## src/rtl/ula_pkg.sv

```systemverilog
// Shared definitions for the ULA: operation codes, sequencer states and default width.
package ula_pkg;

  localparam int WIDTH_DEFAULT = 8;

  localparam logic OP_SOMA = 1'b0;
  localparam logic OP_SUB  = 1'b1;

  typedef enum logic [1:0] {
    IDLE = 2'd0,
    RUN  = 2'd1,
    DONE = 2'd2
  } state_t;

endpackage

```

## src/rtl/celula_soma_sub.sv

```systemverilog
// One-bit add/subtract cell: te=1 inverts b so that a carry-in of 1 yields a - b.
module celula_soma_sub (
  input  logic a,
  input  logic b,
  input  logic te,
  input  logic cin,
  output logic s,
  output logic cout
);

  logic b_eff;

  assign b_eff = b ^ te;
  assign s     = a ^ b_eff ^ cin;
  assign cout  = (a & b_eff) | (a & cin) | (b_eff & cin);

endmodule

```

## src/rtl/sequenciador_somador_serial.sv

```systemverilog
// Bit-serial add/subtract sequencer: one result bit per clock, LSB first,
// with a start/done handshake and carry/overflow/zero flags.
module sequenciador_somador_serial
  import ula_pkg::*;
#(
  parameter int WIDTH = WIDTH_DEFAULT
) (
  input  logic             clk,
  input  logic             reset,
  input  logic             start,
  input  logic             op,
  input  logic [WIDTH-1:0] a_in,
  input  logic [WIDTH-1:0] b_in,
  output logic             busy,
  output logic             done,
  output logic [WIDTH-1:0] result,
  output logic             carry_out,
  output logic             overflow,
  output logic             zero
);

  localparam int CW = (WIDTH > 1) ? $clog2(WIDTH) : 1;
  localparam logic [CW-1:0] LAST_BIT = CW'(WIDTH - 1);

  state_t state, state_next;

  logic [WIDTH-1:0] a_sr;
  logic [WIDTH-1:0] b_sr;
  logic [WIDTH-1:0] r_sr;
  logic [WIDTH-1:0] r_next;
  logic [CW-1:0]    cnt;
  logic             carry;
  logic             op_r;
  logic             accept;
  logic             last_bit;
  logic             cell_s;
  logic             cell_cout;

  celula_soma_sub u_celula (
    .a    (a_sr[0]),
    .b    (b_sr[0]),
    .te   (op_r),
    .cin  (carry),
    .s    (cell_s),
    .cout (cell_cout)
  );

  assign r_next   = {cell_s, r_sr[WIDTH-1:1]};
  assign last_bit = (cnt == LAST_BIT);

  always_ff @(posedge clk) begin
    if (reset) state <= IDLE;
    else       state <= state_next;
  end

  // DONE accepts a new request directly so start held high gives back-to-back operations.
  always_comb begin
    state_next = state;
    accept     = 1'b0;
    busy       = 1'b0;
    done       = 1'b0;
    case (state)
      IDLE: begin
        if (start) begin
          accept     = 1'b1;
          state_next = RUN;
        end
      end
      RUN: begin
        busy = 1'b1;
        if (last_bit) state_next = DONE;
      end
      DONE: begin
        done = 1'b1;
        if (start) begin
          accept     = 1'b1;
          state_next = RUN;
        end else begin
          state_next = IDLE;
        end
      end
      default: state_next = IDLE;
    endcase
  end

  always_ff @(posedge clk) begin
    if (reset) begin
      a_sr      <= '0;
      b_sr      <= '0;
      r_sr      <= '0;
      cnt       <= '0;
      carry     <= 1'b0;
      op_r      <= OP_SOMA;
      result    <= '0;
      carry_out <= 1'b0;
      overflow  <= 1'b0;
      zero      <= 1'b0;
    end else if (accept) begin
      a_sr  <= a_in;
      b_sr  <= b_in;
      op_r  <= op;
      carry <= op;
      cnt   <= '0;
    end else if (busy) begin
      a_sr  <= a_sr >> 1;
      b_sr  <= b_sr >> 1;
      r_sr  <= r_next;
      carry <= cell_cout;
      cnt   <= cnt + CW'(1);
      // carry still holds the carry into the MSB on the final bit
      if (last_bit) begin
        result    <= r_next;
        carry_out <= cell_cout;
        overflow  <= carry ^ cell_cout;
        zero      <= (r_next == '0);
      end
    end
  end

endmodule

```

## config.mk

```make
export PLATFORM = ihp-sg13g2
export DESIGN_NAME = sequenciador_somador_serial
export DESIGN_NICKNAME = d
export VERILOG_FILES = /design/src/rtl/ula_pkg.sv /design/src/rtl/celula_soma_sub.sv /design/src/rtl/sequenciador_somador_serial.sv
export SDC_FILE = /design/constraint.sdc
export NUM_CORES = 1
export LEC_CHECK = 0
export ABC_AREA = 1
export BUFFER_PORTS_ARGS = -buffer_cell sg13g2_buf_4
export CORE_MARGIN = 24
export CORE_UTILIZATION = 45
export DETAILED_ROUTE_END_ITERATION = 10
export GPL_ROUTABILITY_DRIVEN = 0
export PLACE_DENSITY = 0.67
export SYNTH_ARGS = -nofsm -noshare
export SYNTH_HDL_FRONTEND = slang
export SYNTH_SLANG_ARGS = --single-unit
```

## constraint.sdc

```tcl
create_clock -name clk -period 1.37 [get_ports clk]
set_input_delay 0.274 -clock clk [delete_from_list [all_inputs] [get_ports clk]]
set_output_delay 0.274 -clock clk [all_outputs]
set_load 0.01 [all_outputs]
```

==> results.txt, run 1 <==
----------------------------------------------------
[Die]
  Effective utilization at floorplan ... 47.3%
  Vertical extent of the die ... around 140 um
  DIE AREA ... 0.0183 sq mm
  Total number of tap cells ... 0
  Row Count ... 22
  Floorplan die width ... 135 um
  Num ports ... 33
  Area of the placeable core ... 0.00722 sq mm

[Critical path]
  Element type at the critical path end ... primary output
  Startpoint kind of the worst setup timing path ... flip-flop
  Worst Setup Path Type ... flip-flop to primary output
  Buf+Inv Stages, Crit Path ... 3
  Crit-path slowest cell ... sg13g2_dfrbpq_1
  Required time of the critical path ... 1100 ps
  Max Fanout on Critical Path ... 8
  Crit path arrival time ... 940 ps
  Ordered list of cells on the worst path ... inv_2 -> nor2_2 -> buf_1 -> buf_4
  Delay of the slowest critical-path stage ... 200 ps
  Cell family with the largest share of critical-path delay ... buffers and inverters

[Power and ir drop]
  Power per cell area ... 560 mW/mm^2
  Leakage power total ... 196 nW
  Worst voltage drop across the vdd grid ... ~5.9 mV
  Share of total power in the clock network ... 21.7%
  Sw power ... approximately 420 uW
  Combinational share of power ... 8.2%
  Internal Pwr Total ... 2.03 mW
  Sequential group share of total power ... 70.0%
  Switching Fraction ... 17.2%

[Synthesis]
  Number of distinct library cells after synthesis ... 21
  Mux share of post-synthesis cell area ... 0%
  Instance count of the mapped netlist ... 208
  Post-synthesis simple-gate area fraction ... 13.9%
  Compound-cell area share of the yosys netlist ... 19.2%
  Dominant cell type by area after synthesis ... sg13g2_dfrbpq_1
  Commonest register cell after synthesis ... sg13g2_dfrbpq_1
  Post-synth design cell area ... 0.00342 sq mm
  Mean cell area of the mapped netlist ... 16.4 sq um
  Combinational family with the most area after synthesis ... compound AO/OA/AOI/OAI gates
  Seq/Total Area, Yosys ... around 59%
  Xor/xnor share of the synthesized area ... 0.425%
  Flip-flop and latch count after synthesis ... between 40 and 50
  Top cells by area, synth ... sg13g2_dfrbpq_1 (59%), sg13g2_o21ai_1 (7.4%), sg13g2_a21oi_1 (6.4%)
  Warnings, synthesis ... 1
  Cell with the most instances after synthesis ... sg13g2_dfrbpq_1
  Commonest cells in the synthesized netlist ... sg13g2_dfrbpq_1 (41), sg13g2_inv_1 (29), sg13g2_o21ai_1 (28), sg13g2_a21oi_1 (24), sg13g2_nand2_1 (18)
  Yosys top cell area share ... 58.8%

[Clock tree]
  Inserted Clock Buffers ... 9
  Clk root buf ... sg13g2_buf_4
  Hold-fix buffer count after cts ... 0
  Clock sink count ... 41
  Clock H-tree levels ... 3
  Largest buffer count on any clock path ... 2
  Clock network latency to the later pin of the worst-skew pair ... 230 ps
  Post-CTS Setup Inserts ... 0
  Clock-pin slew reported for the worst setup and hold paths after clock tree synthesis ... roughly 40 ps
  Clock tree from TritonCTS ... done
  CTS resizes ... 0

[Global routing]
  Largest net degree at the start of global routing ... 9
  Initial antenna violation count ... 0
  First-pass GRT wire length ... 9450 um
  GRT Resource Usage Total ... approximately 4.8%
  Aggregate global routing overflow ... 0
  Vias in the first global route ... 1595

[Detailed routing]
  Number of detailed-routing iterations run before antenna repair ... 4
  DRT iter0 DRCs ... 84
  WL Metal2 ... 3230 um
  Residual DRC count ... 0
  Total length of routed wires ... 5870 um
  Drt via density ... around 5.1
  Avg WL per Cell ... 19.4 um
  DR WL Metal4 ... 94 um
  Number of nets still failing antenna checks after routing ... 0
  Via Count ... roughly 1500
  Routed wl Metal3 ... 2540 um

[Timing]
  Worst max-slew margin expressed relative to the limit ... 93.2%
  Setup-failing EPs final ... 0
  Slew Viols, Final ... 0
  Total count of hold-check failures in the final report ... 0
  Total Negative Setup Slacks ... 0 ps
  Upper clock frequency limit ... slightly above 800 MHz
  RSZ-0062 raised after global routing ... no
  Period minus WS final ... 1220 ps
  Pins over their fanout limit ... 0
  Final worst path period share ... 88.8%
  Worst Skew ... 6.82 ps
  Actual slew at the worst max-slew pin ... approximately 170 ps

[Cells and area]
  Final Cell Area ... 0.00439 sq mm
  Share of cells above drive strength 1 ... 15.5%
  Area overhead of the layout relative to synthesis ... 28.3%
  Count of nets after finishing ... 318
  ANT cells ... 0

[Outcome]
  Outcome ... completed

[Hold path]
  Min-Delay Path Class ... primary input to flip-flop

[Place]
  # port buffers ... 32
  Standard cell area after detailed placement ... between 0.004 and 0.005 sq mm
  Detailed Place HPWL ... between 4000 and 5000 um

[Flow run]
  Max-capacitance violation count ... 0

----------------------------------------------------
==> cells by family (layout without fill, tap and decap cells) <==
group / after synthesis / in the layout
AOI/OAI and AO/OA: 66 / 66
and+or+nand+nor: 58 / 58
DFF: 41 / 41
buffers and inverters: 41 / 96
other: 1 / 41
xor gates and xnor gates: 1 / 1
==> final timing paths <==
check / start / to / slack [ps] / cells after the start
setup / recovery: state[0] / busy / 150 / 4
hold / removal: reset / b_sr[6] / 200 / 2
setup reg to reg: state[0] / cnt[1] / 340 / 6
hold reg to reg: result[6] / result[6] / 290 / 2
==> flip-flops by register name, indices dropped and copies added, names as in the netlist <==
register / flops
cnt: 3
b_sr: 8
carry_out: 1
op_r: 1
result: 8
a_sr: 8
r_sr: 7
state: 2
carry: 1
overflow: 1
zero: 1
==> area by class of cell <==
| cell class | count | area [sq um] |
|---|---|---|
| multi-input cells | 125 | 1150 |
| clock buffers | 9 | 131 |
| clock inverters | 7 | 38.1 |
| inverters | 32 | 183 |
| fillers | 402 | 2840 |
| flip-flops and latches | 41 | 2010 |
| repair buffers | 48 | 581 |
| tie cells | 41 | 298 |
==> routing by layer <==
layer	part of all wire, %	vias up	global-route usage [%]
Metal2	55	637	12.3
Metal1	-	871	-
Metal3	43	23	7.45
Metal5	0	-	0
Metal4	1.6	0	0
==> metrics by stage <==
| step | util [%] | setup WS [ps] | hold WS (ps) | power [mW] | cells |
|---|---|---|---|---|---|
| finish | 60.7 | 153 | 203 | 2.46 | 303 |
| global route | 60.7 | 61.2 | 186 | 2.56 | 303 |
| CTS | 60.7 | 134 | 200 | 2.48 | 303 |
| detailed placement | 58.4 | 245 | 283 | 1.94 | 287 |
| global placement | 58.4 | 266 | 279 | 1.94 | 287 |
| floorplan | - | 412 | 277 | 1.86 | 248 |
==> power groups by stage <==
| stage | combinational [mW] | clock [mW] | sequential (mW) |
|---|---|---|---|
| 3_3_place_gp | 0.198 | 0 | 1.74 |
| 5_1_grt | 0.230 | 0.603 | 1.73 |
| 4_1_cts | 0.202 | 0.553 | 1.72 |
| 3_5_place_dp | 0.200 | 0 | 1.74 |
| 6_report | 0.202 | 0.534 | 1.72 |
| 2_1_floorplan | 0.130 | 0 | 1.73 |
==> cells in the final DEF, fill, tap and decap left out <==
cell type,count
sg13g2_a21o_1,2
sg13g2_a21oi_1,24
sg13g2_a221oi_1,8
sg13g2_a22oi_1,4
sg13g2_and2_1,1
sg13g2_buf_1,16
sg13g2_buf_4,41
sg13g2_dfrbpq_1,41
sg13g2_inv_1,36
sg13g2_inv_2,2
sg13g2_inv_4,1
sg13g2_nand2_1,18
sg13g2_nand2b_1,1
sg13g2_nand3_1,8
sg13g2_nor2_1,13
sg13g2_nor2_2,3
sg13g2_nor2b_1,7
sg13g2_nor3_1,7
sg13g2_o21ai_1,28
sg13g2_tiehi,41
sg13g2_xnor2_1,1
Power figures use the tool's default switching activity.
==> run 2, diff against run 1 <==
--- a/config.mk
+++ b/config.mk
@@ -5,12 +5,12 @@
 export SDC_FILE = /design/constraint.sdc
 export NUM_CORES = 1
 export LEC_CHECK = 0
-export ABC_AREA = 1
 export BUFFER_PORTS_ARGS = -buffer_cell sg13g2_buf_4
 export CORE_MARGIN = 24
 export CORE_UTILIZATION = 45
 export DETAILED_ROUTE_END_ITERATION = 10
 export GPL_ROUTABILITY_DRIVEN = 0
+export GPL_TIMING_DRIVEN = 0
 export PLACE_DENSITY = 0.67
 export SYNTH_ARGS = -nofsm -noshare
 export SYNTH_HDL_FRONTEND = slang
==> constraint.sdc (replaced) <==
create_clock -name clk -period 1.37 [get_ports clk]
set_input_delay 0.274 -clock clk [delete_from_list [all_inputs] [get_ports clk]]
set_output_delay 0.274 -clock clk [all_outputs]
set_load 0.005 [all_outputs]
==> run 2 against run 1 <==
Critical path depth is 4 higher. Synthesized cell count is 0.48% lower. Final cell count is 0.99% higher. Setup slack worse by 61 ps. Final area is 5.1% higher. Count of clock-buffer cells in the layout stayed put. Hold slack worse by 21 ps. Sequential power hardly changed. Wire length is 11% higher. Die area is 3.0% higher. Power is 0.15% higher.
==> results.txt, run 2 <==
----------------------------------------------------
[Detailed routing]
  DRT iter0 DRCs ... 53
  DR WL Metal4 ... 55 um
  Number of nets still failing antenna checks after routing ... 0
  WL Metal2 ... 3380 um
  Number of detailed-routing iterations run before antenna repair ... 5
  Routed wl Metal3 ... a little over 3000 um
  Via Count ... 1555
  Avg WL per Cell ... approximately 21 um
  Drt via density ... 5.08
  Total length of routed wires ... 6520 um
  Residual DRC count ... 0

[Outcome]
  Outcome ... completed

[Die]
  Floorplan die width ... about 140 um
  Effective utilization at floorplan ... 48.5%
  Num ports ... 33
  Row Count ... 22
  DIE AREA ... ~0.019 sq mm
  Vertical extent of the die ... 137 um
  Total number of tap cells ... 0
  Area of the placeable core ... 0.00738 sq mm

[Flow run]
  Max-capacitance violation count ... 0

[Global routing]
  Largest net degree at the start of global routing ... 9
  Initial antenna violation count ... 0
  GRT Resource Usage Total ... 4.88%
  First-pass GRT wire length ... 10400 um
  Aggregate global routing overflow ... 0
  Vias in the first global route ... 1648

[Clock tree]
  Clk root buf ... sg13g2_buf_4
  Clock-pin slew reported for the worst setup and hold paths after clock tree synthesis ... 40 ps
  Clock sink count ... 41
  Clock H-tree levels ... 3
  Inserted Clock Buffers ... 9
  Clock network latency to the later pin of the worst-skew pair ... around 220 ps
  Post-CTS Setup Inserts ... 0
  Clock tree from TritonCTS ... done
  Largest buffer count on any clock path ... 2

[Power and ir drop]
  Leakage power total ... slightly below 200 nW
  Power per cell area ... 534 mW/mm^2
  Worst voltage drop across the vdd grid ... about 3.5 mV

[Synthesis]
  Seq/Total Area, Yosys ... between 50% and 60%
  Post-synth design cell area ... 0.00358 sq mm
  Commonest cells in the synthesized netlist ... sg13g2_dfrbpq_1 (41), sg13g2_nand2_1 (37), sg13g2_nor2_1 (35), sg13g2_a21oi_1 (21), sg13g2_o21ai_1 (14)
  Instance count of the mapped netlist ... around 210
  Cell with the most instances after synthesis ... sg13g2_dfrbpq_1
  Mean cell area of the mapped netlist ... 17.3 sq um
  Dominant cell type by area after synthesis ... sg13g2_dfrbpq_1
  Top cells by area, synth ... sg13g2_dfrbpq_1 (56%), sg13g2_nand2_1 (7.5%), sg13g2_nor2_1 (7.1%)
  Commonest register cell after synthesis ... sg13g2_dfrbpq_1
  Flip-flop and latch count after synthesis ... 41
  Warnings, synthesis ... 1
  Number of distinct library cells after synthesis ... 27
  Yosys top cell area share ... 56.1%

[Critical path]
  Element type at the critical path end ... primary output
  Critical Path Source ... state[1]
  Crit path arrival time ... 1000 ps
  Terminus of the critical flop-to-flop path ... r_sr[3]
  Capturing instance or port of the critical path ... busy
  Max Fanout on Critical Path ... 8
  Worst-case register-to-register setup slack ... 200 ps
  R2R cell count ... 10
  Launch instance of the worst register-to-register path ... state[1]
  Required time of the critical path ... approximately 1100 ps
  Startpoint kind of the worst setup timing path ... flip-flop
  Worst Setup Path Type ... flip-flop to primary output

[Place]
  # port buffers ... 31
  Detailed Place HPWL ... 5230 um
  Worst setup timing slack at the placement stage ... -152 ps

[Timing]
  Worst Hold Margin ... 182 ps
  Actual slew at the worst max-slew pin ... 258 ps
  RSZ-0062 raised after global routing ... no
  Slew Viols, Final ... 0
  Final WS setup ... 91.7 ps
  Pins over their fanout limit ... 0
  Worst Skew ... 4.34 ps
  Period minus WS final ... 1280 ps
  Worst max-slew margin expressed relative to the limit ... 89.7%
  Final worst path period share ... 93.3%
  Total count of hold-check failures in the final report ... 0
  Total Negative Setup Slacks ... 0 ps
  Upper clock frequency limit ... between 700 and 800 MHz
  Setup-failing EPs final ... 0

[Cells and area]
  Registers with the highest flip-flop counts ... a_sr x8, b_sr x8, result x8
  Number of fill cells ... 395
  Count of nets after finishing ... 321
  Area of the multi-input gates ... roughly 0.0013 sq mm
  Most used cells in the layout excluding fill and tap cells ... sg13g2_buf_4 (42), sg13g2_tiehi (41), sg13g2_dfrbpq_1 (40)
  Share of cells above drive strength 1 ... 19.3%
  ANT cells ... 0
  Leading cell type in the layout, fill and taps excluded ... sg13g2_buf_4
  Area overhead of the layout relative to synthesis ... 28.8%
  Sequential cell area ... between 0.002 and 0.0025 sq mm

[Hold path]
  Min-Delay Path Class ... primary input to flip-flop

----------------------------------------------------
-- run 2: cell types whose count changed after synthesis, sizes merged, moves of 4 or more --
cell    delta
a221oi     -8
inv       -28
mux2       +4
nand2     +19
nor2      +21
nor2b      -5
nor3       +4
o21ai     -14
-- run 2: cell families (layout without fill, tap and decap cells) --
| kind of cell | Yosys count | after routing | synth area share [%] |
|---|---|---|---|
| buffers and inverters | 16 | 75 | 6.39 |
| AO/OA/AOI/OAI | 42 | 42 | 11.0 |
| other | 1 | 41 | 0.203 |
| flip-flops | 41 | 41 | 56.1 |
| AND/OR/NAND/NOR | 97 | 97 | 21.8 |
| XOR/XNOR | 6 | 6 | 2.43 |
| multiplexers | 4 | 4 | 2.03 |
-- run 2: per-stage QoR --
stage | utilization [%] | area [sq um] | std cells | total power, mW
final | 62.4 | 4610 | 306 | 2.46
after global routing | 62.4 | 4610 | 306 | 2.56
after CTS | 62.3 | 4600 | 306 | 2.48
after detailed placement | 59.7 | 4410 | 290 | 1.94
after global placement | 58.5 | 4320 | 278 | 1.93
after floorplan | - | 3870 | 247 | 1.86
-- run 2: report_power, final --
part           switching [mW]  internal [mW]  total, mW
registers              0.0231           1.68       1.70
logic                   0.120          0.110      0.230
clock network           0.273          0.257      0.530
total                   0.416           2.05       2.46
-- run 2: worst max-delay path: stages (launching register included) --
cell	delay, ps
sg13g2_dfrbpq_1	180
sg13g2_nand2b_2	110
sg13g2_buf_8	80
sg13g2_buf_8	90
sg13g2_inv_8	30
sg13g2_buf_16	70
sg13g2_buf_8	80
sg13g2_buf_8	70
sg13g2_buf_4	80
-- run 2: final cells by class --
class,instances,area share (%)
inverters,4,0.748
multi-input cells,149,28.9
flip-flops and latches,41,43.6
plain buffers,12,4.21
clock inverters,7,0.827
clock buffers,9,2.83
tie cells,41,6.46
repair buffers,43,12.4
-- run 2: what timing repair did --
action,in CTS,in global routing
gates cloned,0,0
gates resized for setup,6,1
hold buffers,0,0
setup endpoints to repair,12,1
-- run 2: worst min-delay path by stage --
stage | from | end | slack, ps | cells past startpoint
floorplan | zero | zero | 270 | 2
global placement | zero | zero | 280 | 2
detailed placement | zero | zero | 290 | 2
CTS | reset | result[1] | 170 | 2
global route | reset | result[1] | 170 | 2
finish | reset | result[1] | 180 | 2
-- run 2: routing by layer --
metal / track usage, % / share of wire (%) / up-vias
Metal1: - / - / 877
Metal2: 11.3 / 52 / 664
Metal3: 8.48 / 47 / 14
Metal4: 0 / 0.84 / 0
Metal5: 0 / 0 / -
==> run 3, diff against run 2 <==
--- a/config.mk
+++ b/config.mk
@@ -7,11 +7,10 @@
 export LEC_CHECK = 0
 export BUFFER_PORTS_ARGS = -buffer_cell sg13g2_buf_4
 export CORE_MARGIN = 24
-export CORE_UTILIZATION = 45
+export CORE_UTILIZATION = 35
 export DETAILED_ROUTE_END_ITERATION = 10
 export GPL_ROUTABILITY_DRIVEN = 0
 export GPL_TIMING_DRIVEN = 0
-export PLACE_DENSITY = 0.67
 export SYNTH_ARGS = -nofsm -noshare
 export SYNTH_HDL_FRONTEND = slang
 export SYNTH_SLANG_ARGS = --single-unit
==> run 3 against run 2 <==
Sequential share of layout area fell by 0.21 points. Register-to-register slack lost 20 ps. Final area increased by 0.47%. Die area up 18%. Critical path depth unchanged. Clock power is 2% higher. Combinational power about the same. Maximum frequency is 0.23% lower. Non-clock buffer count stayed put. Largest power group unchanged.
==> results.txt, run 3 (synthesis results as in run 2) <==
----------------------------------------------------
[Outcome]
  Outcome ... completed

[Die]
  Num ports ... 33
  DIE AREA ... 0.0222 sq mm
  Effective utilization at floorplan ... 36.1%
  Floorplan die width ... 149 um
  Vertical extent of the die ... 149 um
  Area of the placeable core ... about 0.0099 sq mm
  Total number of tap cells ... 0
  Row Count ... 26

[Place]
  Number of placed instances, taps included ... 290
  # port buffers ... 31
  Detailed Place HPWL ... 5430 um

[Detailed routing]
  Via Count ... 1538
  Drt via density ... 5.03
  Residual DRC count ... 0
  DR WL Metal4 ... 47 um
  Avg WL per Cell ... around 22 um
  WL Metal2 ... 4030 um
  Number of nets still failing antenna checks after routing ... 0
  Routed wl Metal3 ... 2740 um
  Number of detailed-routing iterations run before antenna repair ... 4
  DRT iter0 DRCs ... 66
  Total length of routed wires ... 6840 um

[Critical path]
  Buf+Inv Stages, Crit Path ... 7
  Delay of the slowest critical-path stage ... approximately 180 ps
  Cell family with the largest share of critical-path delay ... buffers and inverters
  Required time of the critical path ... ~1100 ps
  Crit path arrival time ... 1010 ps
  Ordered list of cells on the worst path ... nand2b_2 -> buf_8 -> buf_16 -> inv_8 -> buf_16 -> buf_8 -> buf_8 -> buf_4
  Element type at the critical path end ... primary output
  Crit-path slowest cell ... sg13g2_dfrbpq_1
  Max Fanout on Critical Path ... 8
  Most used cell along the critical path ... sg13g2_buf_8
  Worst Setup Path Type ... flip-flop to primary output
  Startpoint kind of the worst setup timing path ... flip-flop

[Cells and area]
  Count of nets after finishing ... 321
  Leading cell type in the layout, fill and taps excluded ... sg13g2_buf_4
  Sequential cell area ... 0.00201 sq mm
  Post-route non-filler standard cell count ... ~310
  Share of cells above drive strength 1 ... 19.3%
  Registers with the highest flip-flop counts ... a_sr x8, b_sr x8, result x8
  Area of the multi-input gates ... 0.00133 sq mm
  Number of fill cells ... just over 600
  ANT cells ... 0
  Share of the core filled with cells in the final layout ... 46.7%
  Most used cells in the layout excluding fill and tap cells ... sg13g2_buf_4 (42), sg13g2_tiehi (41), sg13g2_dfrbpq_1 (40)
  Area overhead of the layout relative to synthesis ... 29.4%

[Clock tree]
  Hold-fix buffer count after cts ... 0
  Clock-pin slew reported for the worst setup and hold paths after clock tree synthesis ... 40 ps
  Largest buffer count on any clock path ... 2
  Inserted Clock Buffers ... 9
  Clock tree from TritonCTS ... done
  Clock network latency to the later pin of the worst-skew pair ... 230 ps
  Post-CTS Setup Inserts ... 0
  Clk root buf ... sg13g2_buf_4
  Clock H-tree levels ... 3
  Clock sink count ... 41

[Hold path]
  Min-Delay Path Class ... primary input to flip-flop

[Global routing]
  Largest net degree at the start of global routing ... 9
  Aggregate global routing overflow ... 0
  Vias in the first global route ... 1614
  GRT Resource Usage Total ... 4.65%
  First-pass GRT wire length ... 10900 um
  Initial antenna violation count ... 0

[Timing]
  Final worst path period share ... between 90% and 100%
  Setup-failing EPs final ... 0
  Slew Viols, Final ... 0
  Total count of hold-check failures in the final report ... 0
  Pins over their fanout limit ... 0
  Upper clock frequency limit ... 781 MHz
  Worst max-slew margin expressed relative to the limit ... roughly nine tenths
  Actual slew at the worst max-slew pin ... 249 ps
  Total Negative Setup Slacks ... 0 ps
  RSZ-0062 raised after global routing ... no
  Worst Skew ... 3.22 ps
  Period minus WS final ... between 1000 and 1500 ps
  Worst Hold Margin ... 173 ps

[Power and ir drop]
  Power per cell area ... 535 mW/mm^2
  Leakage power total ... 349 nW
  Worst voltage drop across the vdd grid ... 6.43 mV

[Flow run]
  Max-capacitance violation count ... 0

----------------------------------------------------
run 3: timing repair:
item,4_1_cts,5_1_grt
endpoints found under the setup margin,11,1
endpoints found under the hold margin,0,0
gates resized for setup,6,2
run 3: path summary, 6_finish.rpt:
path,startpoint,end,slack [ps],depth (start not counted)
worst max register to register,state[1],state[0],180,10
worst min register to register,result[4],result[4],300,2
worst min-delay path,reset,result[2],170,2
worst max-delay path,state[1],busy,90,8
run 3: area by class of cell:
type | count | area share, %
sequential | 41 | 43.4
multi-input combinational | 149 | 28.8
timing repair buffer | 43 | 12.8
tie | 41 | 6.43
buffer | 12 | 4.19
clock buffer | 9 | 2.82
clock inverter | 7 | 0.823
inverter | 4 | 0.745
run 3: stage by stage:
stage | area, sq um | setup WS [ps] | power [mW]
final | 4630 | 88.8 | 2.48
after global routing | 4630 | 9.85 | 2.59
after CTS | 4600 | 33.5 | 2.49
after detailed placement | 4410 | -169 | 1.94
after global placement | 4320 | 422 | 1.93
after floorplan | 3870 | 548 | 1.86
run 3: power breakdown:
group	switching, mW	internal [mW]
sequential	0.0235	1.68
combinational	0.119	0.114
clock	0.285	0.256
total	0.427	2.05
run 3: routing by layer:
layer | up-vias | global-route usage [%] | part of all wire [%]
Metal3 | 10 | 6.64 | 40
Metal2 | 646 | 12.5 | 59
Metal5 | - | 0 | 0.31
Metal4 | 2 | 0.0838 | 0.69
Metal1 | 880 | - | -
